This run uses the IHP SG13G2 PDK with a modified .lib file. The gates' delay, capacitance and power values were changed, so the results differ from those of the original IHP SG13G2. The other PDK files (.lef, .gds, wire RC) are unchanged.

===== config.mk =====
export PLATFORM = ihp-sg13g2
export DESIGN_NAME = mul_share_arbiter
export DESIGN_NICKNAME = d
export VERILOG_FILES = /design/src/rtl/mul_arb_pkg.sv /design/src/rtl/mul_pipe.sv /design/src/rtl/mul_share_arbiter.sv
export SDC_FILE = /design/constraint.sdc
export NUM_CORES = 1
export LEC_CHECK = 0
export BUFFER_PORTS_ARGS = -buffer_cell sg13g2_buf_2
export CAP_MARGIN = 20
export CORE_MARGIN = 25
export CORE_UTILIZATION = 55
export CTS_CLUSTER_SIZE = 7
export DETAILED_ROUTE_END_ITERATION = 7
export LIB_FILES = /design/modified/sg13g2_stdcell_typ_1p20V_25C.lib
export PLACE_DENSITY_LB_ADDON = 0.12
export SLEW_MARGIN = 10
export SYNTH_ARGS = -nofsm -noshare
export SYNTH_HDL_FRONTEND = slang
export SYNTH_HIERARCHICAL = 1
export SYNTH_SLANG_ARGS = --single-unit

===== constraint.sdc =====
create_clock -name clk -period 4.35 [get_ports clk]
set_input_delay 0.6525 -clock clk [delete_from_list [all_inputs] [get_ports clk]]
set_output_delay 0.6525 -clock clk [all_outputs]
set_load 0.05 [all_outputs]

===== src/rtl/mul_arb_pkg.sv =====
`default_nettype none
// ============================================================
// Package : mul_arb_pkg
// Desc    : Shared types and defaults for the multiplier arbiter.
// Rev     : 1.0
// ============================================================
package mul_arb_pkg;

    localparam int c_DEF_WIDTH   = 32;
    localparam int c_DEF_MUL_LAT = 3;

    // Encoding 3 is unused; the arbiter recovers from it to IDLE.
    typedef enum logic [1:0] {
        IDLE = 2'd0,
        BUSY = 2'd1,
        DONE = 2'd2
    } arb_state_t;

endpackage
`default_nettype wire


===== src/rtl/mul_pipe.sv =====
`default_nettype none
// ============================================================
// Module : mul_pipe
// Desc   : Registered multiplier, MUL_LAT stages, valid pipe.
// Rev    : 1.0
// ============================================================
module mul_pipe
    import mul_arb_pkg::*;
#(
    parameter int WIDTH   = c_DEF_WIDTH,
    parameter int MUL_LAT = c_DEF_MUL_LAT
) (
    input  logic             clk,
    input  logic             reset,
    input  logic             valid_in,
    input  logic [WIDTH-1:0] a,
    input  logic [WIDTH-1:0] b,
    output logic             valid_out,
    output logic [WIDTH-1:0] p
);

    logic [MUL_LAT-1:0] r_valid;
    logic [WIDTH-1:0]   r_prod [MUL_LAT];

    always_ff @(posedge clk or posedge reset) begin
        if (reset) begin
            r_valid <= '0;
        end else begin
            r_valid[0] <= valid_in;
            for (int i = 1; i < MUL_LAT; i++) begin
                r_valid[i] <= r_valid[i-1];
            end
        end
    end

    // Data stages carry no reset; only the valid bits decide what is live.
    always_ff @(posedge clk) begin
        r_prod[0] <= a * b;
        for (int i = 1; i < MUL_LAT; i++) begin
            r_prod[i] <= r_prod[i-1];
        end
    end

    assign valid_out = r_valid[MUL_LAT-1];
    assign p         = r_prod[MUL_LAT-1];

endmodule
`default_nettype wire


===== src/rtl/mul_share_arbiter.sv =====
`default_nettype none
// ============================================================
// Module : mul_share_arbiter
// Desc   : Round-robin sharing of one pipelined multiplier.
// Rev    : 1.0
// ============================================================
module mul_share_arbiter
    import mul_arb_pkg::*;
#(
    parameter int NREQ    = 4,
    parameter int WIDTH   = c_DEF_WIDTH,
    parameter int MUL_LAT = c_DEF_MUL_LAT
) (
    input  logic                  clk,
    input  logic                  reset,
    input  logic [NREQ-1:0]       req,
    input  logic [NREQ*WIDTH-1:0] op_a,
    input  logic [NREQ*WIDTH-1:0] op_b,
    output logic [NREQ-1:0]       done,
    output logic [WIDTH-1:0]      result,
    output logic                  busy
);

    localparam int c_IW = $clog2(NREQ);

    arb_state_t        r_state;
    logic [c_IW-1:0]   r_rr_ptr;
    logic [c_IW-1:0]   r_grant;
    logic [NREQ-1:0]   r_done;
    logic [WIDTH-1:0]  r_result;
    logic              r_busy;

    logic [c_IW-1:0]   w_sel;
    logic              w_any;
    int                w_idx;
    logic              w_launch;
    logic [WIDTH-1:0]  w_a;
    logic [WIDTH-1:0]  w_b;
    logic              w_pvalid;
    logic [WIDTH-1:0]  w_p;

    // Scan offsets high to low so the smallest offset from rr_ptr wins.
    always_comb begin
        w_sel = '0;
        w_any = 1'b0;
        w_idx = 0;
        for (int k = NREQ - 1; k >= 0; k--) begin
            w_idx = int'(r_rr_ptr) + k;
            if (w_idx >= NREQ) begin
                w_idx = w_idx - NREQ;
            end
            if (req[w_idx]) begin
                w_sel = c_IW'(w_idx);
                w_any = 1'b1;
            end
        end
    end

    // Operands are captured by the first pipe stage in the grant cycle.
    assign w_launch = (r_state == IDLE) && w_any;
    assign w_a      = op_a[int'(w_sel)*WIDTH +: WIDTH];
    assign w_b      = op_b[int'(w_sel)*WIDTH +: WIDTH];

    mul_pipe #(
        .WIDTH   (WIDTH),
        .MUL_LAT (MUL_LAT)
    ) u_mul_pipe (
        .clk       (clk),
        .reset     (reset),
        .valid_in  (w_launch),
        .a         (w_a),
        .b         (w_b),
        .valid_out (w_pvalid),
        .p         (w_p)
    );

    always_ff @(posedge clk or posedge reset) begin
        if (reset) begin
            r_state  <= IDLE;
            r_rr_ptr <= '0;
            r_grant  <= '0;
            r_done   <= '0;
            r_result <= '0;
            r_busy   <= 1'b0;
        end else begin
            r_done <= '0;
            case (r_state)
                IDLE: begin
                    if (w_any) begin
                        r_grant <= w_sel;
                        r_state <= BUSY;
                        r_busy  <= 1'b1;
                    end
                end
                BUSY: begin
                    if (w_pvalid) begin
                        r_result <= w_p;
                        r_done   <= NREQ'(1) << r_grant;
                        r_state  <= DONE;
                    end
                end
                DONE: begin
                    r_rr_ptr <= (r_grant == c_IW'(NREQ - 1)) ? '0 : r_grant + 1'b1;
                    r_state  <= IDLE;
                    r_busy   <= 1'b0;
                end
                default: begin
                    r_state <= IDLE;
                    r_busy  <= 1'b0;
                end
            endcase
        end
    end

    assign done   = r_done;
    assign result = r_result;
    assign busy   = r_busy;

endmodule
`default_nettype wire


===== ihp-sg13g2_excerpts/config.mk =====
# From ihp-sg13g2/config.mk (excerpt)
# A value set with ?= is a default, which the design's own settings replace.
export DONT_USE_CELLS += \
sg13g2_lgcp_1 \
sg13g2_sighold \
sg13g2_slgcp_1 \
sg13g2_dfrbp_2
export CORE_MARGIN ?= 17.5
export PLACE_DENSITY ?= 0.65
export MIN_ROUTING_LAYER    ?= Metal2
export MAX_ROUTING_LAYER    ?= Metal5

===== ihp-sg13g2_excerpts/tech.lef =====
# From ihp-sg13g2/lef/sg13g2_tech.lef (excerpt)
LAYER Metal2
  TYPE ROUTING ;
  DIRECTION VERTICAL ;
  PITCH 0.48 ;
  WIDTH 0.20 ;
END Metal2
LAYER Metal3
  TYPE ROUTING ;
  DIRECTION HORIZONTAL ;
  PITCH 0.42 ;
  WIDTH 0.20 ;
END Metal3
LAYER Metal4
  TYPE ROUTING ;
  DIRECTION VERTICAL ;
  PITCH 0.48 ;
  WIDTH 0.20 ;
END Metal4
LAYER Metal5
  TYPE ROUTING ;
  DIRECTION HORIZONTAL ;
  PITCH 0.42 ;
  WIDTH 0.20 ;
END Metal5
# From ihp-sg13g2/lef/sg13g2_stdcell.lef (excerpt)
SITE CoreSite
  CLASS CORE ;
  SIZE 0.48 BY 3.78 ;
END CoreSite

===== ihp-sg13g2_excerpts/setRC.tcl =====
# From ihp-sg13g2/setRC.tcl (excerpt)
# Resistance in kohm and capacitance in pF, per um of wire. Final timing uses extracted values instead.
set_layer_rc -layer Metal2 -resistance 2.53519E-03 -capacitance 1.69121E-04
set_layer_rc -layer Metal3 -resistance 1.54329E-03 -capacitance 1.82832E-04
set_layer_rc -layer Metal4 -resistance 6.31424E-04 -capacitance 1.66454E-04
set_layer_rc -layer Metal5 -resistance 6.84051E-04 -capacitance 8.57431E-05
set_wire_rc -signal -resistance 2.07259E-03 -capacitance 1.73072E-04
set_wire_rc -clock -resistance 2.48603E-03 -capacitance 1.44812E-04

===== ihp-sg13g2_excerpts/modified/cells.lib =====
/* modified .lib: these are not the original PDK's values */
/* Excerpt of the modified library that the flow read. Cells: for some kinds of gate, the type with
   the most total area after synthesis of the first run. Some cells of the worst setup path after
   layout of the first run are included. Delay tables are given for some arcs of that path, cut to
   the rows and columns near its slews and loads. Of an arc's conditions, only those that set its
   delay on the path are kept. Further tables are examples, with their first few index points only.
   Everything else is left out. */
/* /design/modified/sg13g2_stdcell_typ_1p20V_25C.lib (modified) */
library (sg13g2_stdcell_typ_1p20V_25C) {
  delay_model : table_lookup;
  capacitive_load_unit (1,pf);
  leakage_power_unit : "1pW";
  time_unit : "1ns";
  voltage_unit : "1V";
  nom_voltage : 1.2;
  power_lut_template (POWER_7x7ds1) {
    variable_1 : input_transition_time;
    variable_2 : total_output_net_capacitance;
  }
  lu_table_template (TIMING_DELAY_7x7ds1) {
    variable_1 : input_net_transition;
    variable_2 : total_output_net_capacitance;
  }
  power_lut_template (passive_POWER_7x1ds1) {
    variable_1 : input_transition_time;
  }
  cell (sg13g2_a21oi_1) {
    area : 9.072;
    cell_leakage_power : 100.74;
    pin (Y) {
      direction : "output";
      function : "!((A1*A2)+B1)";
    }
    pin (A1) {
      direction : "input";
      capacitance : 0.00352629;
      rise_capacitance : 0.00349353;
      fall_capacitance : 0.00355905;
    }
    pin (A2) {
      direction : "input";
      capacitance : 0.0035679;
      rise_capacitance : 0.00362211;
      fall_capacitance : 0.0035137;
    }
    pin (B1) {
      direction : "input";
      capacitance : 0.0033676;
      rise_capacitance : 0.0034501;
      fall_capacitance : 0.00328511;
    }
  }
  cell (sg13g2_a22oi_1) {
    area : 10.8486;
    pin (Y) {
      direction : "output";
      function : "!((A1*A2)+(B1*B2))";
      timing () {
        related_pin : "B2";
        timing_sense : negative_unate;
        timing_type : combinational;
        when : "(A1 * !A2)";
        cell_fall (TIMING_DELAY_7x7ds1) {
          index_1 ("0.0966, 0.174, 0.3294");
          index_2 ("0.001, 0.0234");
          values ( \
            "0.0442892, 0.12611", \
            "0.0548923, 0.15283", \
            "0.0692505, 0.194659" \
          );
        }
      }
    }
    pin (A1) {
      direction : "input";
      capacitance : 0.00363122;
      rise_capacitance : 0.00360427;
      fall_capacitance : 0.00365818;
    }
    pin (A2) {
      direction : "input";
      capacitance : 0.00362196;
      rise_capacitance : 0.00368206;
      fall_capacitance : 0.00356187;
    }
    pin (B1) {
      direction : "input";
      capacitance : 0.00355431;
      rise_capacitance : 0.00371481;
      fall_capacitance : 0.00339382;
    }
    pin (B2) {
      direction : "input";
      capacitance : 0.00352801;
      rise_capacitance : 0.00360218;
      fall_capacitance : 0.00345384;
    }
  }
  cell (sg13g2_and2_1) {
    area : 9.072;
    cell_leakage_power : 144.491;
    pin (X) {
      direction : "output";
      function : "(A*B)";
      timing () {
        related_pin : "A";
        timing_sense : positive_unate;
        timing_type : combinational;
        cell_rise (TIMING_DELAY_7x7ds1) {
          index_1 ("0.0186, 0.0966");
          index_2 ("0.001, 0.0234, 0.039");
          values ( \
            "0.0457453, 0.0932066, 0.123362", \
            "0.0679562, 0.116089, 0.146192" \
          );
        }
      }
    }
    pin (A) {
      direction : "input";
      capacitance : 0.00292394;
      rise_capacitance : 0.00292603;
      fall_capacitance : 0.00292185;
    }
    pin (B) {
      direction : "input";
      capacitance : 0.00291654;
      rise_capacitance : 0.00297792;
      fall_capacitance : 0.00285515;
    }
  }
  cell (sg13g2_buf_1) {
    area : 7.2576;
    cell_leakage_power : 104.801;
    pin (X) {
      direction : "output";
      function : "A";
      timing () {
        related_pin : "A";
        timing_sense : positive_unate;
        timing_type : combinational;
        cell_fall (TIMING_DELAY_7x7ds1) {
          index_1 ("0.0966, 0.174, 0.3294");
          index_2 ("0.001, 0.0234, 0.039");
          values ( \
            "0.0529984, 0.0881243, 0.109793", \
            "0.065361, 0.101348, 0.123084", \
            "0.0822895, 0.120645, 0.142322" \
          );
        }
      }
    }
    pin (A) {
      direction : "input";
      capacitance : 0.00314611;
      rise_capacitance : 0.00318689;
      fall_capacitance : 0.00310533;
    }
  }
  cell (sg13g2_dfrbpq_1) {
    area : 48.9888;
    cell_leakage_power : 500.306;
    pin (Q) {
      direction : "output";
      function : "IQ";
      timing () {
        related_pin : "CLK";
        timing_sense : non_unate;
        timing_type : rising_edge;
        cell_rise (TIMING_DELAY_7x7ds1) {
          index_1 ("0.0186, 0.0966, 0.174");
          index_2 ("0.001, 0.0234, 0.039");
          values ( \
            "0.134428, 0.190538, 0.22779", \
            "0.166739, 0.223344, 0.260695", \
            "0.188815, 0.245315, 0.282657" \
          );
        }
      }
    }
    pin (CLK) {
      direction : "input";
      capacitance : 0.00335131;
      rise_capacitance : 0.00359291;
      fall_capacitance : 0.00306944;
      internal_power () {
        rise_power (passive_POWER_7x1ds1) {
          index_1 ("0.0186, 0.0966");
          values ( \
            "0.0219831, 0.0212144" \
          );
        }
      }
    }
    pin (D) {
      direction : "input";
      capacitance : 0.00171774;
      rise_capacitance : 0.00170553;
      fall_capacitance : 0.00172996;
    }
    pin (RESET_B) {
      direction : "input";
      capacitance : 0.00615486;
      rise_capacitance : 0.00616687;
      fall_capacitance : 0.00614484;
    }
    ff (IQ,IQN) {
      clear : "RESET_B'";
      clocked_on : "CLK";
      next_state : "D";
    }
  }
  cell (sg13g2_inv_1) {
    area : 5.4432;
    cell_leakage_power : 52.9227;
    pin (Y) {
      direction : "output";
      function : "!(A)";
      timing () {
        related_pin : "A";
        timing_sense : negative_unate;
        timing_type : combinational;
        cell_rise (TIMING_DELAY_7x7ds1) {
          index_1 ("0.0186, 0.0966, 0.174");
          index_2 ("0.001, 0.0234, 0.039");
          values ( \
            "0.0183026, 0.0755582, 0.114042", \
            "0.0354517, 0.113367, 0.153384", \
            "0.0440188, 0.143317, 0.188001" \
          );
        }
      }
    }
    pin (A) {
      direction : "input";
      capacitance : 0.00312552;
      rise_capacitance : 0.00318193;
      fall_capacitance : 0.00306912;
    }
  }
  cell (sg13g2_mux4_1) {
    area : 38.1024;
    cell_leakage_power : 288.285;
    pin (X) {
      direction : "output";
      function : "(A0*(!S0*!S1))+(A1*(S0*!S1))+(A2*(!S0*S1))+(A3*(S0*S1))";
      timing () {
        related_pin : "S0";
        timing_sense : negative_unate;
        timing_type : combinational;
        when : "(A2 * !A3 * S1)";
        cell_fall (TIMING_DELAY_7x7ds1) {
          index_1 ("0.0966, 0.174");
          index_2 ("0.001, 0.0234, 0.039");
          values ( \
            "0.152378, 0.2049, 0.231117", \
            "0.168795, 0.22126, 0.247192" \
          );
        }
      }
    }
    pin (A0) {
      direction : "input";
      capacitance : 0.00300499;
      rise_capacitance : 0.00305195;
      fall_capacitance : 0.00295803;
    }
    pin (A1) {
      direction : "input";
      capacitance : 0.00298052;
      rise_capacitance : 0.00302459;
      fall_capacitance : 0.00293646;
    }
    pin (A2) {
      direction : "input";
      capacitance : 0.00300353;
      rise_capacitance : 0.00304862;
      fall_capacitance : 0.00295844;
    }
    pin (A3) {
      direction : "input";
      capacitance : 0.00307023;
      rise_capacitance : 0.00311406;
      fall_capacitance : 0.0030264;
    }
    pin (S0) {
      direction : "input";
      capacitance : 0.00890868;
      rise_capacitance : 0.0106171;
      fall_capacitance : 0.00720025;
    }
    pin (S1) {
      direction : "input";
      capacitance : 0.00541949;
      rise_capacitance : 0.00547916;
      fall_capacitance : 0.00535982;
    }
  }
  cell (sg13g2_nand2_1) {
    area : 7.2576;
    cell_leakage_power : 53.6221;
    pin (Y) {
      direction : "output";
      function : "!(A*B)";
      internal_power () {
        related_pin : "B";
        rise_power (POWER_7x7ds1) {
          index_1 ("0.0186, 0.0966");
          index_2 ("0.001, 0.0234");
          values ( \
            "0.00218669, 0.00235208", \
            "0.00201568, 0.00219948" \
          );
        }
      }
    }
    pin (A) {
      direction : "input";
      capacitance : 0.00308795;
      rise_capacitance : 0.00313257;
      fall_capacitance : 0.00304332;
    }
    pin (B) {
      direction : "input";
      capacitance : 0.00318659;
      rise_capacitance : 0.00331275;
      fall_capacitance : 0.00306041;
    }
  }
  cell (sg13g2_nand4_1) {
    area : 10.8864;
    pin (Y) {
      direction : "output";
      function : "!(A*B*C*D)";
      timing () {
        related_pin : "C";
        timing_sense : negative_unate;
        timing_type : combinational;
        cell_rise (TIMING_DELAY_7x7ds1) {
          index_1 ("0.0186, 0.0966");
          index_2 ("0.001, 0.0234");
          values ( \
            "0.0250625, 0.0734051", \
            "0.0485175, 0.106194" \
          );
        }
      }
    }
    pin (A) {
      direction : "input";
      capacitance : 0.003072;
      rise_capacitance : 0.00310564;
      fall_capacitance : 0.00303835;
    }
    pin (B) {
      direction : "input";
      capacitance : 0.00322106;
      rise_capacitance : 0.00332447;
      fall_capacitance : 0.00311765;
    }
    pin (C) {
      direction : "input";
      capacitance : 0.0032411;
      rise_capacitance : 0.00335811;
      fall_capacitance : 0.0031241;
    }
    pin (D) {
      direction : "input";
      capacitance : 0.00320929;
      rise_capacitance : 0.00333976;
      fall_capacitance : 0.00307884;
    }
  }
  cell (sg13g2_nor2_1) {
    area : 7.2576;
    cell_leakage_power : 62.1926;
    pin (Y) {
      direction : "output";
      function : "!(A+B)";
    }
    pin (A) {
      direction : "input";
      capacitance : 0.00422655;
      rise_capacitance : 0.00418693;
      fall_capacitance : 0.00426616;
    }
    pin (B) {
      direction : "input";
      capacitance : 0.00405749;
      rise_capacitance : 0.00415995;
      fall_capacitance : 0.00395502;
    }
  }
  cell (sg13g2_nor4_2) {
    area : 21.7728;
    pin (Y) {
      direction : "output";
      function : "!(A+B+C+D)";
      timing () {
        related_pin : "B";
        timing_sense : negative_unate;
        timing_type : combinational;
        cell_rise (TIMING_DELAY_7x7ds1) {
          index_1 ("0.0186, 0.0966");
          index_2 ("0.001, 0.0468");
          values ( \
            "0.0670333, 0.240162", \
            "0.0830164, 0.256982" \
          );
        }
      }
    }
    pin (A) {
      direction : "input";
      capacitance : 0.00800484;
      rise_capacitance : 0.00791237;
      fall_capacitance : 0.00809731;
    }
    pin (B) {
      direction : "input";
      capacitance : 0.00794685;
      rise_capacitance : 0.00792274;
      fall_capacitance : 0.00797096;
    }
    pin (C) {
      direction : "input";
      capacitance : 0.00788416;
      rise_capacitance : 0.00792321;
      fall_capacitance : 0.00784512;
    }
    pin (D) {
      direction : "input";
      capacitance : 0.00769222;
      rise_capacitance : 0.00794897;
      fall_capacitance : 0.00743547;
    }
  }
  cell (sg13g2_o21ai_1) {
    area : 9.072;
    cell_leakage_power : 63.32;
    pin (Y) {
      direction : "output";
      function : "!((A1+A2)*B1)";
      timing () {
        related_pin : "A1";
        timing_sense : negative_unate;
        timing_type : combinational;
        cell_fall (TIMING_DELAY_7x7ds1) {
          index_1 ("0.0966, 0.174");
          index_2 ("0.001, 0.0234");
          values ( \
            "0.0373382, 0.090043", \
            "0.0458419, 0.105212" \
          );
        }
      }
    }
    pin (A1) {
      direction : "input";
      capacitance : 0.00472017;
      rise_capacitance : 0.00484985;
      fall_capacitance : 0.00459049;
    }
    pin (A2) {
      direction : "input";
      capacitance : 0.00467684;
      rise_capacitance : 0.00493856;
      fall_capacitance : 0.00441512;
    }
    pin (B1) {
      direction : "input";
      capacitance : 0.00449348;
      rise_capacitance : 0.00461947;
      fall_capacitance : 0.0043675;
    }
  }
  cell (sg13g2_or2_1) {
    area : 9.072;
    cell_leakage_power : 70.0859;
    pin (X) {
      direction : "output";
      function : "(A+B)";
      timing () {
        related_pin : "A";
        timing_sense : positive_unate;
        timing_type : combinational;
        cell_rise (TIMING_DELAY_7x7ds1) {
          index_1 ("0.0186, 0.0966");
          index_2 ("0.001, 0.0234");
          values ( \
            "0.0377657, 0.0819685", \
            "0.0626654, 0.107219" \
          );
        }
      }
    }
    pin (A) {
      direction : "input";
      capacitance : 0.00261688;
      rise_capacitance : 0.00260686;
      fall_capacitance : 0.00262688;
    }
    pin (B) {
      direction : "input";
      capacitance : 0.00243495;
      rise_capacitance : 0.0024899;
      fall_capacitance : 0.00237999;
    }
  }
  cell (sg13g2_tiehi) {
    area : 7.2576;
    cell_leakage_power : 33.0977;
    pin (L_HI) {
      direction : "output";
      function : "1";
    }
  }
  cell (sg13g2_xnor2_1) {
    area : 14.5152;
    cell_leakage_power : 124.651;
    pin (Y) {
      direction : "output";
      function : "!(A^B)";
      timing () {
        related_pin : "B";
        timing_sense : positive_unate;
        timing_type : combinational;
        when : "A";
        cell_fall (TIMING_DELAY_7x7ds1) {
          index_1 ("0.0186, 0.0966");
          index_2 ("0.001, 0.0234, 0.039");
          values ( \
            "0.0489191, 0.110969, 0.154232", \
            "0.0706914, 0.134382, 0.177795" \
          );
        }
      }
      internal_power () {
        related_pin : "B";
        rise_power (POWER_7x7ds1) {
          index_1 ("0.0186, 0.0966, 0.174");
          index_2 ("0.001, 0.0234");
          values ( \
            "0.0148752, 0.0148134", \
            "0.0142447, 0.0145395", \
            "0.0142551, 0.0145655" \
          );
        }
      }
    }
    pin (A) {
      direction : "input";
      capacitance : 0.00640884;
      rise_capacitance : 0.00644668;
      fall_capacitance : 0.006371;
    }
    pin (B) {
      direction : "input";
      capacitance : 0.00580067;
      rise_capacitance : 0.00582496;
      fall_capacitance : 0.00577639;
    }
  }
}

Results with the modified .lib:
After elaboration in Yosys (flattened, before gate mapping)
Memory sizes are Yosys's and may differ from the RTL's. A register that Yosys moved wholly into a read port is not among the register bits.
Index checks and enable logic that the tools add are counted.
{"block": "op_classes", "addsub": 8, "mul": 1, "div": 0, "order_cmp": 8, "eq_ne": 5, "n_shift": 3, "muxes": 32, "n_bitwise": 1, "reduce_logical": 6}
{"cell": "128-bit by 8-bit indexed part select with 32-bit output", "n": 2}
{"cell": "32-bit by 4-bit < comparator with 1-bit output, second input constant", "n": 4}
{"cell": "32-bit two-way mux", "n": 4}
{"cell": "32-bit by 32-bit multiplier with 32-bit output", "n": 1}
{"cell": "2-bit two-way mux", "n": 7}
{"cell": "1-bit two-way mux", "n": 13}
{"cell": "3-bit by 3-bit subtractor with 4-bit output, second input constant", "n": 3}
{"cell": "3-bit greater-or-equal comparator, second input constant", "n": 3}
{"cell": "1-bit binary-select mux with 2-bit select", "n": 4}
{"cell": "4-bit two-way mux", "n": 2}
{"cell": "2-bit AND reduction", "n": 4}
{"cell": "2-bit by 2-bit adder with 3-bit output, second input constant", "n": 2}
{"cell": "2-bit == test, second input constant", "n": 2}
{"cell": "2-bit case mux with 2 select lines", "n": 1}
{"cell": "1-bit by 2-bit left shift with 4-bit output, first input constant", "n": 1}
{"cell": "2-bit by 3-bit subtractor with 4-bit output, second input constant", "n": 1}
{"cell": "2-bit by 1-bit adder with 3-bit output, second input constant", "n": 1}
{"cell": "2-bit by 3-bit greater-or-equal comparator with 1-bit output, second input constant", "n": 1}
{"cell": "2-bit by 1-bit adder with 2-bit output, second input constant", "n": 1}
{"cell": "2-bit by 1-bit == test with 1-bit output, second input constant", "n": 1}
{"cell": "2-bit zero test", "n": 1}
{"cell": "2-bit by 1-bit inequality test with 1-bit output, second input constant", "n": 1}
{"cell": "2-bit inequality test, second input constant", "n": 1}
{"cell": "1-bit case mux with 2 select lines", "n": 1}
{"cell": "other kinds (2)", "n": 2}
{"block": "totals", "reg_bits": 14, "latch_bits": 0, "ramBits": 96, "romBits": 0, "input_bits": 262, "output_inout_bits": 37, "word_cells": 71, "mem_count": 1}
{"memory": "u_mul_pipe.r_prod", "depth": 3, "width": 32, "rd": 3, "rd_ports_with_merged_regs": 1, "wr": 3, "line_no": "mul_pipe.sv:23", "text": "logic [WIDTH-1:0] r_prod [MUL_LAT];"}

Longest topological paths before layout
Gate-level depths: netlist of the first run.
{"block": "logic_depth", "depth_word": 12, "ltp_mapped": 40, "mapped_depth_nobuf": 27}

By module
Netlist of the first run, hierarchy kept.
{"mod": "mul_pipe", "n_inst": 1, "cells_per_inst": 3770, "area_per_inst_um2": 43267.0, "seq_area_each_um2": 4849.9}
{"mod": "mul_share_arbiter", "n_inst": 1, "cells_per_inst": 197, "area_per_inst_um2": 5918.5, "seq_area_each_um2": 2106.5}

Worst setup path after synthesis of the first run
OpenSTA, ideal clock, no wires.
{"block": "synth_path", "path_kind": "input to register", "start": "in req[0]", "end": "mem u_mul_pipe/r_prod[0][31] (netlist name)", "setup_time_ps": 102, "arrival_time_ps": 3316, "required_ps": 4248, "slack_ps": 931, "cell_stages": 34, "n_path_buf": 7, "cell_sequence": "a21oi_2 -> o21ai_1 -> a21oi_2 -> buf_8 -> buf_16 -> mux4_1 -> buf_16 -> nand2_1 -> xor2_1 -> xor2_1 -> xnor2_1 -> xor2_1 -> xnor2_1 -> xor2_1 -> nor3_1 -> xor2_1 -> xnor2_1 -> o21ai_1 -> a21o_1 -> buf_2 -> a21o_1 -> a21oi_2 -> or3_1 -> buf_2 -> a21oi_1 -> o21ai_1 -> buf_4 -> a22oi_1 -> nand4_1 -> nand3_1 -> buf_4 -> a221oi_1 -> o21ai_1 -> xnor2_1"}
{"item": "start, declared", "line_no": "mul_share_arbiter.sv:16", "text": "input logic [NREQ-1:0] req,"}
{"item": "end, declared", "line_no": "mul_pipe.sv:23"}

The excerpt's cells in the synthesized netlist of the first run
{"cell_type": "xnor2_1", "n": 751, "area_um2": 10900.9}
{"cell_type": "dfrbpq_1", "n": 142, "area_um2": 6956.4}
{"cell_type": "nand2_1", "n": 733, "area_um2": 5319.8}
{"cell_type": "o21ai_1", "n": 325, "area_um2": 2948.4}
{"cell_type": "mux4_1", "n": 64, "area_um2": 2438.6}
{"cell_type": "nor2_1", "n": 290, "area_um2": 2104.7}
{"cell_type": "a21oi_1", "n": 185, "area_um2": 1678.3}
{"cell_type": "and2_1", "n": 134, "area_um2": 1215.6}
{"cell_type": "buf_1", "n": 166, "area_um2": 1204.8}
{"cell_type": "or2_1", "n": 124, "area_um2": 1124.9}
{"cell_type": "a22oi_1", "n": 78, "area_um2": 846.2}
{"cell_type": "nand4_1", "n": 71, "area_um2": 772.9}
{"cell_type": "inv_1", "n": 76, "area_um2": 413.7}
{"cell_type": "nor4_2", "n": 3, "area_um2": 65.3}
{"cell_type": "tiehi", "n": 1, "area_um2": 7.3}
{"cell_type": "types not in the excerpt (25)", "n": 824, "area_um2": 11187.6}
{"cell_type": "all cells", "n": 3967, "area_um2": 49185.4}

Slew, load and delay along the final worst setup path of the first run
With extracted wires. A load is pins plus wire; the timer also models wire resistance, so a delay can differ from the table's value at that load.
{"block": "layout_launch", "path_kind": "input to register", "port_arrival_ns": 0.6525}
{"cell_type": "buf_2", "pins": "A->X", "edge_in_out": "fall->fall", "wire_delay_in_ns": 0.0001, "in_slew_ns": 0.0001, "load_cap_pF": 0.0277, "cell_delay_ns": 0.0545}
{"cell_type": "inv_1", "pins": "A->Y", "edge_in_out": "fall->rise", "wire_delay_in_ns": 0.0001, "in_slew_ns": 0.0333, "load_cap_pF": 0.0135, "cell_delay_ns": 0.0556}
{"cell_type": "a21oi_1", "pins": "A1->Y", "edge_in_out": "rise->fall", "wire_delay_in_ns": 0.0002, "in_slew_ns": 0.0562, "load_cap_pF": 0.0117, "cell_delay_ns": 0.0751}
{"cell_type": "a21oi_2", "pins": "B1->Y", "edge_in_out": "fall->rise", "wire_delay_in_ns": 0.0002, "in_slew_ns": 0.0651, "load_cap_pF": 0.0695, "cell_delay_ns": 0.1926}
{"cell_type": "buf_2", "pins": "A->X", "edge_in_out": "rise->rise", "wire_delay_in_ns": 0.0057, "in_slew_ns": 0.2249, "load_cap_pF": 0.0804, "cell_delay_ns": 0.1545}
{"cell_type": "buf_2", "pins": "A->X", "edge_in_out": "rise->rise", "wire_delay_in_ns": 0.0012, "in_slew_ns": 0.1056, "load_cap_pF": 0.0991, "cell_delay_ns": 0.1482}
{"cell_type": "mux4_1", "pins": "S0->X", "edge_in_out": "rise->fall", "wire_delay_in_ns": 0.0006, "in_slew_ns": 0.1285, "load_cap_pF": 0.0358, "cell_delay_ns": 0.2320}
{"cell_type": "nand2_1", "pins": "B->Y", "edge_in_out": "fall->rise", "wire_delay_in_ns": 0.0006, "in_slew_ns": 0.0874, "load_cap_pF": 0.0172, "cell_delay_ns": 0.0798}
{"cell_type": "xnor2_1", "pins": "A->Y", "edge_in_out": "rise->rise", "wire_delay_in_ns": 0.0002, "in_slew_ns": 0.0680, "load_cap_pF": 0.0070, "cell_delay_ns": 0.0755}
{"cell_type": "xnor2_1", "pins": "B->Y", "edge_in_out": "rise->rise", "wire_delay_in_ns": 0.0000, "in_slew_ns": 0.0644, "load_cap_pF": 0.0356, "cell_delay_ns": 0.1846}
{"cell_type": "xor2_1", "pins": "A->X", "edge_in_out": "rise->rise", "wire_delay_in_ns": 0.0005, "in_slew_ns": 0.2126, "load_cap_pF": 0.0112, "cell_delay_ns": 0.1382}
{"cell_type": "xnor2_1", "pins": "B->Y", "edge_in_out": "rise->rise", "wire_delay_in_ns": 0.0001, "in_slew_ns": 0.0890, "load_cap_pF": 0.0153, "cell_delay_ns": 0.1101}
{"cell_type": "[7 not listed]"}
{"cell_type": "xor2_1", "pins": "B->X", "edge_in_out": "rise->rise", "wire_delay_in_ns": 0.0004, "in_slew_ns": 0.1269, "load_cap_pF": 0.0120, "cell_delay_ns": 0.1215}
{"cell_type": "nor3_1", "pins": "A->Y", "edge_in_out": "rise->fall", "wire_delay_in_ns": 0.0002, "in_slew_ns": 0.0848, "load_cap_pF": 0.0112, "cell_delay_ns": 0.0525}
{"cell_type": "nor4_2", "pins": "B->Y", "edge_in_out": "fall->rise", "wire_delay_in_ns": 0.0002, "in_slew_ns": 0.0427, "load_cap_pF": 0.0127, "cell_delay_ns": 0.1162}
{"cell_type": "nand2_1", "pins": "A->Y", "edge_in_out": "rise->fall", "wire_delay_in_ns": 0.0002, "in_slew_ns": 0.1026, "load_cap_pF": 0.0048, "cell_delay_ns": 0.0552}
{"cell_type": "o21ai_1", "pins": "A2->Y", "edge_in_out": "fall->rise", "wire_delay_in_ns": 0.0000, "in_slew_ns": 0.0396, "load_cap_pF": 0.0296, "cell_delay_ns": 0.1369}
{"cell_type": "a22oi_1", "pins": "B2->Y", "edge_in_out": "rise->fall", "wire_delay_in_ns": 0.0006, "in_slew_ns": 0.1608, "load_cap_pF": 0.0115, "cell_delay_ns": 0.0978}
{"cell_type": "nand4_1", "pins": "C->Y", "edge_in_out": "fall->rise", "wire_delay_in_ns": 0.0001, "in_slew_ns": 0.0819, "load_cap_pF": 0.0040, "cell_delay_ns": 0.0516}
{"cell_type": "nand3_1", "pins": "B->Y", "edge_in_out": "rise->fall", "wire_delay_in_ns": 0.0000, "in_slew_ns": 0.0370, "load_cap_pF": 0.0207, "cell_delay_ns": 0.1348}
{"cell_type": "buf_1", "pins": "A->X", "edge_in_out": "fall->fall", "wire_delay_in_ns": 0.0007, "in_slew_ns": 0.1416, "load_cap_pF": 0.0320, "cell_delay_ns": 0.1075}
{"cell_type": "a221oi_1", "pins": "A1->Y", "edge_in_out": "fall->rise", "wire_delay_in_ns": 0.0006, "in_slew_ns": 0.0654, "load_cap_pF": 0.0109, "cell_delay_ns": 0.1575}
{"cell_type": "o21ai_1", "pins": "A1->Y", "edge_in_out": "rise->fall", "wire_delay_in_ns": 0.0000, "in_slew_ns": 0.1456, "load_cap_pF": 0.0064, "cell_delay_ns": 0.0565}
{"cell_type": "xnor2_1", "pins": "B->Y", "edge_in_out": "fall->fall", "wire_delay_in_ns": 0.0000, "in_slew_ns": 0.0347, "load_cap_pF": 0.0023, "cell_delay_ns": 0.0571}
{"block": "layout_capture", "arrival_time_ns": 4.1177, "required_ns": 4.4362, "slack_ns": 0.3185}

Results with the modified .lib:
==> results of run 1 <==
cells in the mapped netlist, drive strengths merged, types with 59 or more instances:
| cell | n |
|---|---|
| xnor2 | 751 |
| nand2 | 750 |
| buf | 326 |
| o21ai | 325 |
| nor2 | 291 |
| a21oi | 202 |
| xor2 | 201 |
| dfrbpq | 142 |
| and2 | 134 |
| or2 | 125 |
| a21o | 80 |
| inv | 79 |
| a22oi | 78 |
| nand4 | 71 |
| mux4 | 64 |
| nand2b | 59 |
area by class of cell:
type | instances | area (µm²)
Tie cell | 96 | 697
Inverter | 79 | 435
Timing Repair Buffer | 575 | 5010
Clock buffer | 63 | 2350
Sequential cell | 142 | 6960
Multi-Input combinational cell | 3419 | 37800
Fill cell | 4985 | 34800
flip-flops by register name (all words and copies together) (netlist names):
register,flops
result,32
done,4
r_rr_ptr,2
r_state,2
u_mul_pipe/r_prod,96
u_mul_pipe/r_valid,3
busy,1
r_grant,2
cell families (layout without fill, tap and decap cells):
logic type	count (synthesis)	count (layout)
compound gates	707	707
buf+inv	405	717
mux	116	116
xor+xnor	952	952
other cells	1	96
flops	142	142
simple gates	1644	1644
through the flow:
step           hold WS [ps]  area [µm²]  util, %  worst slack, ps  std cells
2_1_floorplan           158       49900        -              931       4062
5_1_grt                 146       53300     60.5             21.4       4374
4_1_cts                 142       53300     60.5              316       4372
6_report                157       53300     60.5              318       4374
3_3_place_gp            158       50900     57.8              162       4309
3_5_place_dp            159       50900     57.8              140       4309
worst reg2reg max path, delay by kind of cell, from the launching register on:
family                 cells  stage delay (ps)
AND/OR/NAND/NOR            8              600
XOR/XNOR                  10             1230
buffers and inverters      3              420
flip-flops                 1              170
AO/OA/AOI/OAI              7              810
multiplexers               2              370
worst max path at each step:
stage,start,to,slack [ps],cells after the start
4_1_cts,req[1],u_mul_pipe/r_prod[0][31],320,32
2_1_floorplan,req[0],u_mul_pipe/r_prod[0][31],930,34
5_1_grt,req[1],u_mul_pipe/r_prod[0][31],20,34
3_3_place_gp,req[1],u_mul_pipe/r_prod[0][31],160,32
6_report,req[1],u_mul_pipe/r_prod[0][31],320,31
3_5_place_dp,req[1],u_mul_pipe/r_prod[0][31],140,32
per-layer routing:
layer / wire, µm / global-route usage [%]
Metal5: 3 / 0
Metal4: 2000 / 0.0381
Metal3: 54400 / 20.8
Metal2: 49200 / 23.6
repair_timing:
| action | in CTS | in global routing |
|---|---|---|
| resized for setup | 0 | 0 |
| setup buffers | 0 | 2 |
| hold endpoints to repair | 0 | 0 |
| setup endpoints to repair | 0 | 1 |
==> flow_summary_export.csv, run 1 <==
group,metric,value,unit
min_path,min_from,"u_mul_pipe/r_prod[0][32]",
place,gp_congestion,0.602,
status,violations,"fanout limit",
min_path,whs_path_depth,0,
sta,rsz0062_at_grt,"no",
floorplanning,dieWidth,349,µm
global_routing,grt.total_usage,11.1,%
logic_synthesis,synth.area.top_cells,"xnor2_1 22%, dfrbpq_1 14%, nand2_1 11%",
setup_path,crit_family,"XOR/XNOR gates",
logic_synthesis,synthMuxAreaShare,6.88,%
clocking,clock_latency,190,ps
clocking,holdBufCountCts,0,
global_routing,antenna_found_initial,0,
floorplanning,dieArea,122000,µm²
sta,fmax,0.248,GHz
logic_synthesis,ys_ff_latch,142,
logic_synthesis,synth-simple-area-share,27.6,%
clocking,htree_num_levels,5,
cells_and_area,layout_common_cells,"751 x xnor2_1, 733 x nand2_1, 350 x buf_2, 325 x o21ai_1, 290 x nor2_1",
setup_path,crit_path_frequent_cell,"xnor2_1",
sta,skew,5.16,ps
clocking,cts_sinks,142,
sta,finalHoldViolations,0,
setup_path,crit_type,"in2reg",
setup_path,r2r-start,"r_rr_ptr[0]",
detailed_routing,viasPerCell,5.84,
logic_synthesis,yosys_most_used_dff,"dfrbpq_1",
cells_and_area,drive_above_1_share,10.5,%
logic_synthesis,synth_cell_types,40,
global_routing,grt_max_degree,17,
logic_synthesis,synthCells,3967,
detailed_routing,post-route-drc-count,0,
detailed_routing,vias,25600,
sta,slew_violations,0,
logic_synthesis,yosys.area.top_type,"xnor2_1",
cells_and_area,syn2layout_area_growth,8.30,%
logic_synthesis,synth-xor-area-share,28.1,%
setup_path,crit_slowest_cell,"mux4_1",
setup_path,cp-end-kind,"register",
sta,relSlewSlack,88.8,%
floorplanning,die_y,349,µm
status,outcome,"finished, violations left",
detailed_routing,first_pass_iters,5,
place,dp_hpwl,90200,µm
place,portBuffers,298,
min_path,worstHoldEndpoint,"u_mul_pipe/r_prod[0][64]",
sta,drv_fanout,1,
sta,fin_crit_sh,92.7,%
setup_path,reg2regPathDepth,30,
cells_and_area,diodes,0,
setup_path,cpPeakStageDelay,230,ps
floorplanning,start_util,55.9,%
detailed_routing,wl_per_cell,24.2,µm
clocking,clk_pin_slew,10,ps
floorplanning,nWellTaps,0,
detailed_routing,drt_iter0_markers,1203,
sta,setup_viol,0,
setup_path,crit_arrival,4120,ps
floorplanning,rows,78,
logic_synthesis,synth_compound_area_share,14.3,%
sta,tns,0,ps
logic_synthesis,synth_area,49200,µm²
logic_synthesis,syn_avg_cell_area,12.4,µm²
setup_path,required,4440,ps
setup_path,cp_max_fo,8,
flow_run,maxCapViolCount,0,
setup_path,worst_r2r_endpoint,"u_mul_pipe/r_prod[0][31]",
global_routing,grt_overflow,0,
logic_synthesis,synth-warning-count,5,
floorplanning,coreArea,88000,µm²
setup_path,r2r_slack,660,ps
logic_synthesis,ys_seq_area_share,14.1,%
setup_path,cp_num_buf_inv,5,
sta,worstMarginPinSlew,280,ps
cells_and_area,layout_commonest_cell,"xnor2_1",
clocking,cts_buffers,49,
logic_synthesis,synth_comb_area_leader,"XOR/XNOR gates",
clocking,clockBufferDepth,3,
global_routing,grt_pass1_vias,25400,
floorplanning,ioPinCount,299,
global_routing,grt_pass1_wl,163000,µm
min_path,min-delay-path-class,"reg2reg",
setup_path,cp-start-kind,"input pin",
detailed_routing,wirelength,106000,µm
sta,finalCriticalPeriod,4030,ps
clocking,cts-root-buf,"buf_16",
detailed_routing,ant_nets,0,
cells_and_area,fin_nets,4624,
logic_synthesis,synth.top_cell.area_share,22.2,%
clocking,cts_tree,"built",
Power of run 1 is left out: the tool's default activity adds up to more than one toggle a clock period on the data nets, which glitch-free logic cannot reach.
==> run 2, diff against run 1 <==
- GPL_TIMING_DRIVEN: default -> 0
- SYNTH_HIERARCHICAL: 1 -> default
Results with the modified .lib:
==> run 2 against run 1 <==
  * Cell area rose by 9.7%
  * Global-route usage up 2.3 points
  * Via count is 14% higher
  * Worst hold slack is essentially flat
  * Sequential cell count is the same
  * Area after synthesis fell by 0.57%
  * Worst setup slack got worse by 490 ps
  * First-iteration DRC count up 66%
  * The flow finishes with violations (fanout limit, setup timing)
  * Maximum frequency decreased by 11%
  * Final cell count rose by 11%
  * Register-to-register slack worse by 530 ps
  * Non-clock buffer count is 422 higher
==> flow_summary_export.csv, run 2 <==
group,metric,value,unit
flow_run,maxCapViolCount,0,
logic_synthesis,syn_avg_cell_area,12.1,µm²
setup_path,worst-path-stages,65,
clocking,clock_latency,190,ps
clocking,cts_sinks,142,
setup_path,crit_path_start,"req[0]",
detailed_routing,ant_nets,0,
global_routing,grt_pass1_wl,191000,µm
floorplanning,dieWidth,348,µm
sta,setup_ws,-169,ps
sta,worstMarginPinSlew,325,ps
logic_synthesis,yosys.area.top_type,"xnor2_1",
place,gp_congestion,0.560,
floorplanning,ioPinCount,299,
logic_synthesis,synth.top_cell.area_share,21.4,%
sta,drv_fanout,1,
clocking,cts_buffers,49,
sta,fmax,0.221,GHz
setup_path,crit_path_frequent_cell,"buf_1",
logic_synthesis,synth-warning-count,1,
detailed_routing,wirelength,130000,µm
clocking,cts_tree,"built",
cells_and_area,diodes,0,
logic_synthesis,synth_area,48900,µm²
global_routing,grt_pass1_vias,28100,
logic_synthesis,yosys_most_used_dff,"dfrbpq_1",
floorplanning,dieArea,121000,µm²
setup_path,cpPeakStageDelay,270,ps
setup_path,crit_slowest_cell,"a221oi_1",
sta,skew,15.7,ps
global_routing,antenna_found_initial,1,
global_routing,grt_overflow,0,
global_routing,grt_max_degree,17,
detailed_routing,viasPerCell,6.00,
status,outcome,"finished, violations left",
cells_and_area,layout_commonest_cell,"nand2_1",
floorplanning,coreArea,87700,µm²
sta,relSlewSlack,87.0,%
logic_synthesis,ys_ff_latch,142,
setup_path,reg2regPathDepth,64,
setup_path,cp_max_fo,8,
cells_and_area,layout_common_cells,"759 x nand2_1, 720 x xnor2_1, 472 x buf_2, 449 x buf_1, 355 x o21ai_1",
cells_and_area,syn2layout_area_growth,19.5,%
clocking,cts-root-buf,"buf_16",
sta,finalHoldViolations,0,
cells_and_area,drive_above_1_share,14.3,%
clocking,clockBufferDepth,3,
setup_path,r2r_slack,130,ps
setup_path,crit_family,"buffers and inverters",
cells_and_area,largest_register,"u_mul_pipe.r_prod",
detailed_routing,first_pass_iters,7,
sta,slew_violations,0,
detailed_routing,wl_metal2,61600,µm
cells_and_area,fin_nets,5118,
cells_and_area,num-fill-cells,4777,
detailed_routing,dr_wl_metal3,60400,µm
cells_and_area,final_util,66.6,%
clocking,htree_num_levels,5,
floorplanning,start_util,55.7,%
logic_synthesis,synth_cell_types,36,
place,portBuffers,298,
setup_path,cp_num_buf_inv,48,
floorplanning,rows,78,
min_path,min-delay-path-class,"reg2reg",
status,violations,"fanout limit, setup timing",
setup_path,endpoint,"u_mul_pipe.r_prod[0][11]",
logic_synthesis,ys_seq_area_share,14.2,%
detailed_routing,wl_metal4,7840,µm
sta,setup_viol,7,
setup_path,worst_r2r_endpoint,"u_mul_pipe.r_prod[0][11]",
detailed_routing,drt_iter0_markers,1993,
sta,finalCriticalPeriod,4520,ps
logic_synthesis,synth_common_cells,"778 x nand2_1, 720 x xnor2_1, 355 x o21ai_1, 303 x nor2_1, 226 x buf_1",
setup_path,cp-start-kind,"input pin",
detailed_routing,vias,29200,
clocking,clk_pin_slew,10,ps
setup_path,r2r-start,"r_rr_ptr[1]",
setup_path,cp-end-kind,"register",
setup_path,required,4440,ps
cells_and_area,largest_reg_flops,96,
detailed_routing,post-route-drc-count,0,
setup_path,crit_type,"in2reg",
place,dp_hpwl,109000,µm
global_routing,grt.total_usage,13.4,%
detailed_routing,wl_per_cell,26.7,µm
logic_synthesis,synthCells,4040,
logic_synthesis,synth.most_common_cell,"nand2_1",
floorplanning,die_y,348,µm
setup_path,crit_arrival,4610,ps
floorplanning,nWellTaps,0,
logic_synthesis,synth.area.top_cells,"xnor2_1 21%, dfrbpq_1 14%, nand2_1 12%",
sta,rsz0062_at_grt,"yes",
sta,fin_crit_sh,104,%
## run 2: cell count changes in the layout (fill, tap and decap cells not counted), moves of 25 or more
cell / change
buf_1: +228
a21o_1: +27
nand2_1: +26
a221oi_1: +26
buf_4: +49
or2_1: -83
and2_1: -61
o21ai_1: +30
xnor2_1: -31
nand4_1: -31
a22oi_1: -25
inv_1: +64
buf_2: +122
nand2b_1: +41
## run 2: worst register-to-register path: cells and delay by family (launching register included)
family,cells,stage delay (ps)
mux,1,80
buf+inv,47,2330
simple gates,7,460
compound gates,4,590
flops,1,200
xor+xnor,5,460
## run 2: routing by layer
metal / vias up / share of wire [%] / global-route usage (%)
Metal1: 15000 / - / -
Metal2: 13100 / 47 / 30.7
Metal3: 1059 / 46 / 23.0
Metal4: 26 / 6.0 / 0.548
Metal5: - / 0.18 / 0.0309
## run 2: final cells by class
cell class                      instances  area [µm²]  share of cell area [%]
Multi-Input combinational cell       3427       38500                    65.9
Sequential cell                       142        6960                    11.9
Timing Repair Buffer                  681        6140                    10.5
Buffer                                316        3020                    5.17
Clock buffer                           63        2350                    4.02
Inverter                              143         784                    1.34
Tie cell                               96         697                    1.19
## run 2: what timing repair did
item | 4_1_cts | 5_1_grt
setup endpoints to repair | 17 | 10
setup buffers | 126 | 87
hold buffers | 0 | 0
pin swaps | 111 | 116
resized for setup | 174 | 80
## run 2: how the worst min path moves through the flow
stage / start / cells past startpoint / slack (ps) / to
after floorplan: u_mul_pipe.r_prod[0][0] / 0 / 160 / u_mul_pipe.r_prod[1][0]
after global placement: u_mul_pipe.r_prod[1][16] / 0 / 160 / u_mul_pipe.r_prod[2][16]
after detailed placement: u_mul_pipe.r_prod[1][26] / 0 / 160 / u_mul_pipe.r_prod[2][26]
after CTS: u_mul_pipe.r_prod[1][4] / 0 / 140 / u_mul_pipe.r_prod[2][4]
after global routing: u_mul_pipe.r_prod[1][4] / 0 / 140 / u_mul_pipe.r_prod[2][4]
final: u_mul_pipe.r_prod[1][5] / 0 / 160 / u_mul_pipe.r_prod[2][5]
## run 2: kinds of logic after synthesis
logic type / after synthesis / synth area share [%]
simple gates: 1595 / 26.4
xor+xnor: 898 / 26.7
compound gates: 786 / 16.2
buf+inv: 470 / 7.76
mux: 148 / 8.80
flops: 142 / 14.2
other cells: 1 / 0.0148
## run 2: per-stage QoR
| step | hold WS (ps) | cell area [µm²] | std cells | setup slack [ps] | TNS, ps |
|---|---|---|---|---|---|
| after global routing | 143 | 58400 | 4868 | -395 | -2230 |
| after global placement | 158 | 52300 | 4433 | -503 | -2180 |
| after floorplan | 158 | 49600 | 4135 | 464 | 0 |
| final | 157 | 58400 | 4868 | -169 | -506 |
| after detailed placement | 159 | 53500 | 4604 | -2090 | -22580 |
| after CTS | 136 | 57500 | 4787 | 0.410 | 0 |
Power of run 2 is left out for the same reason.
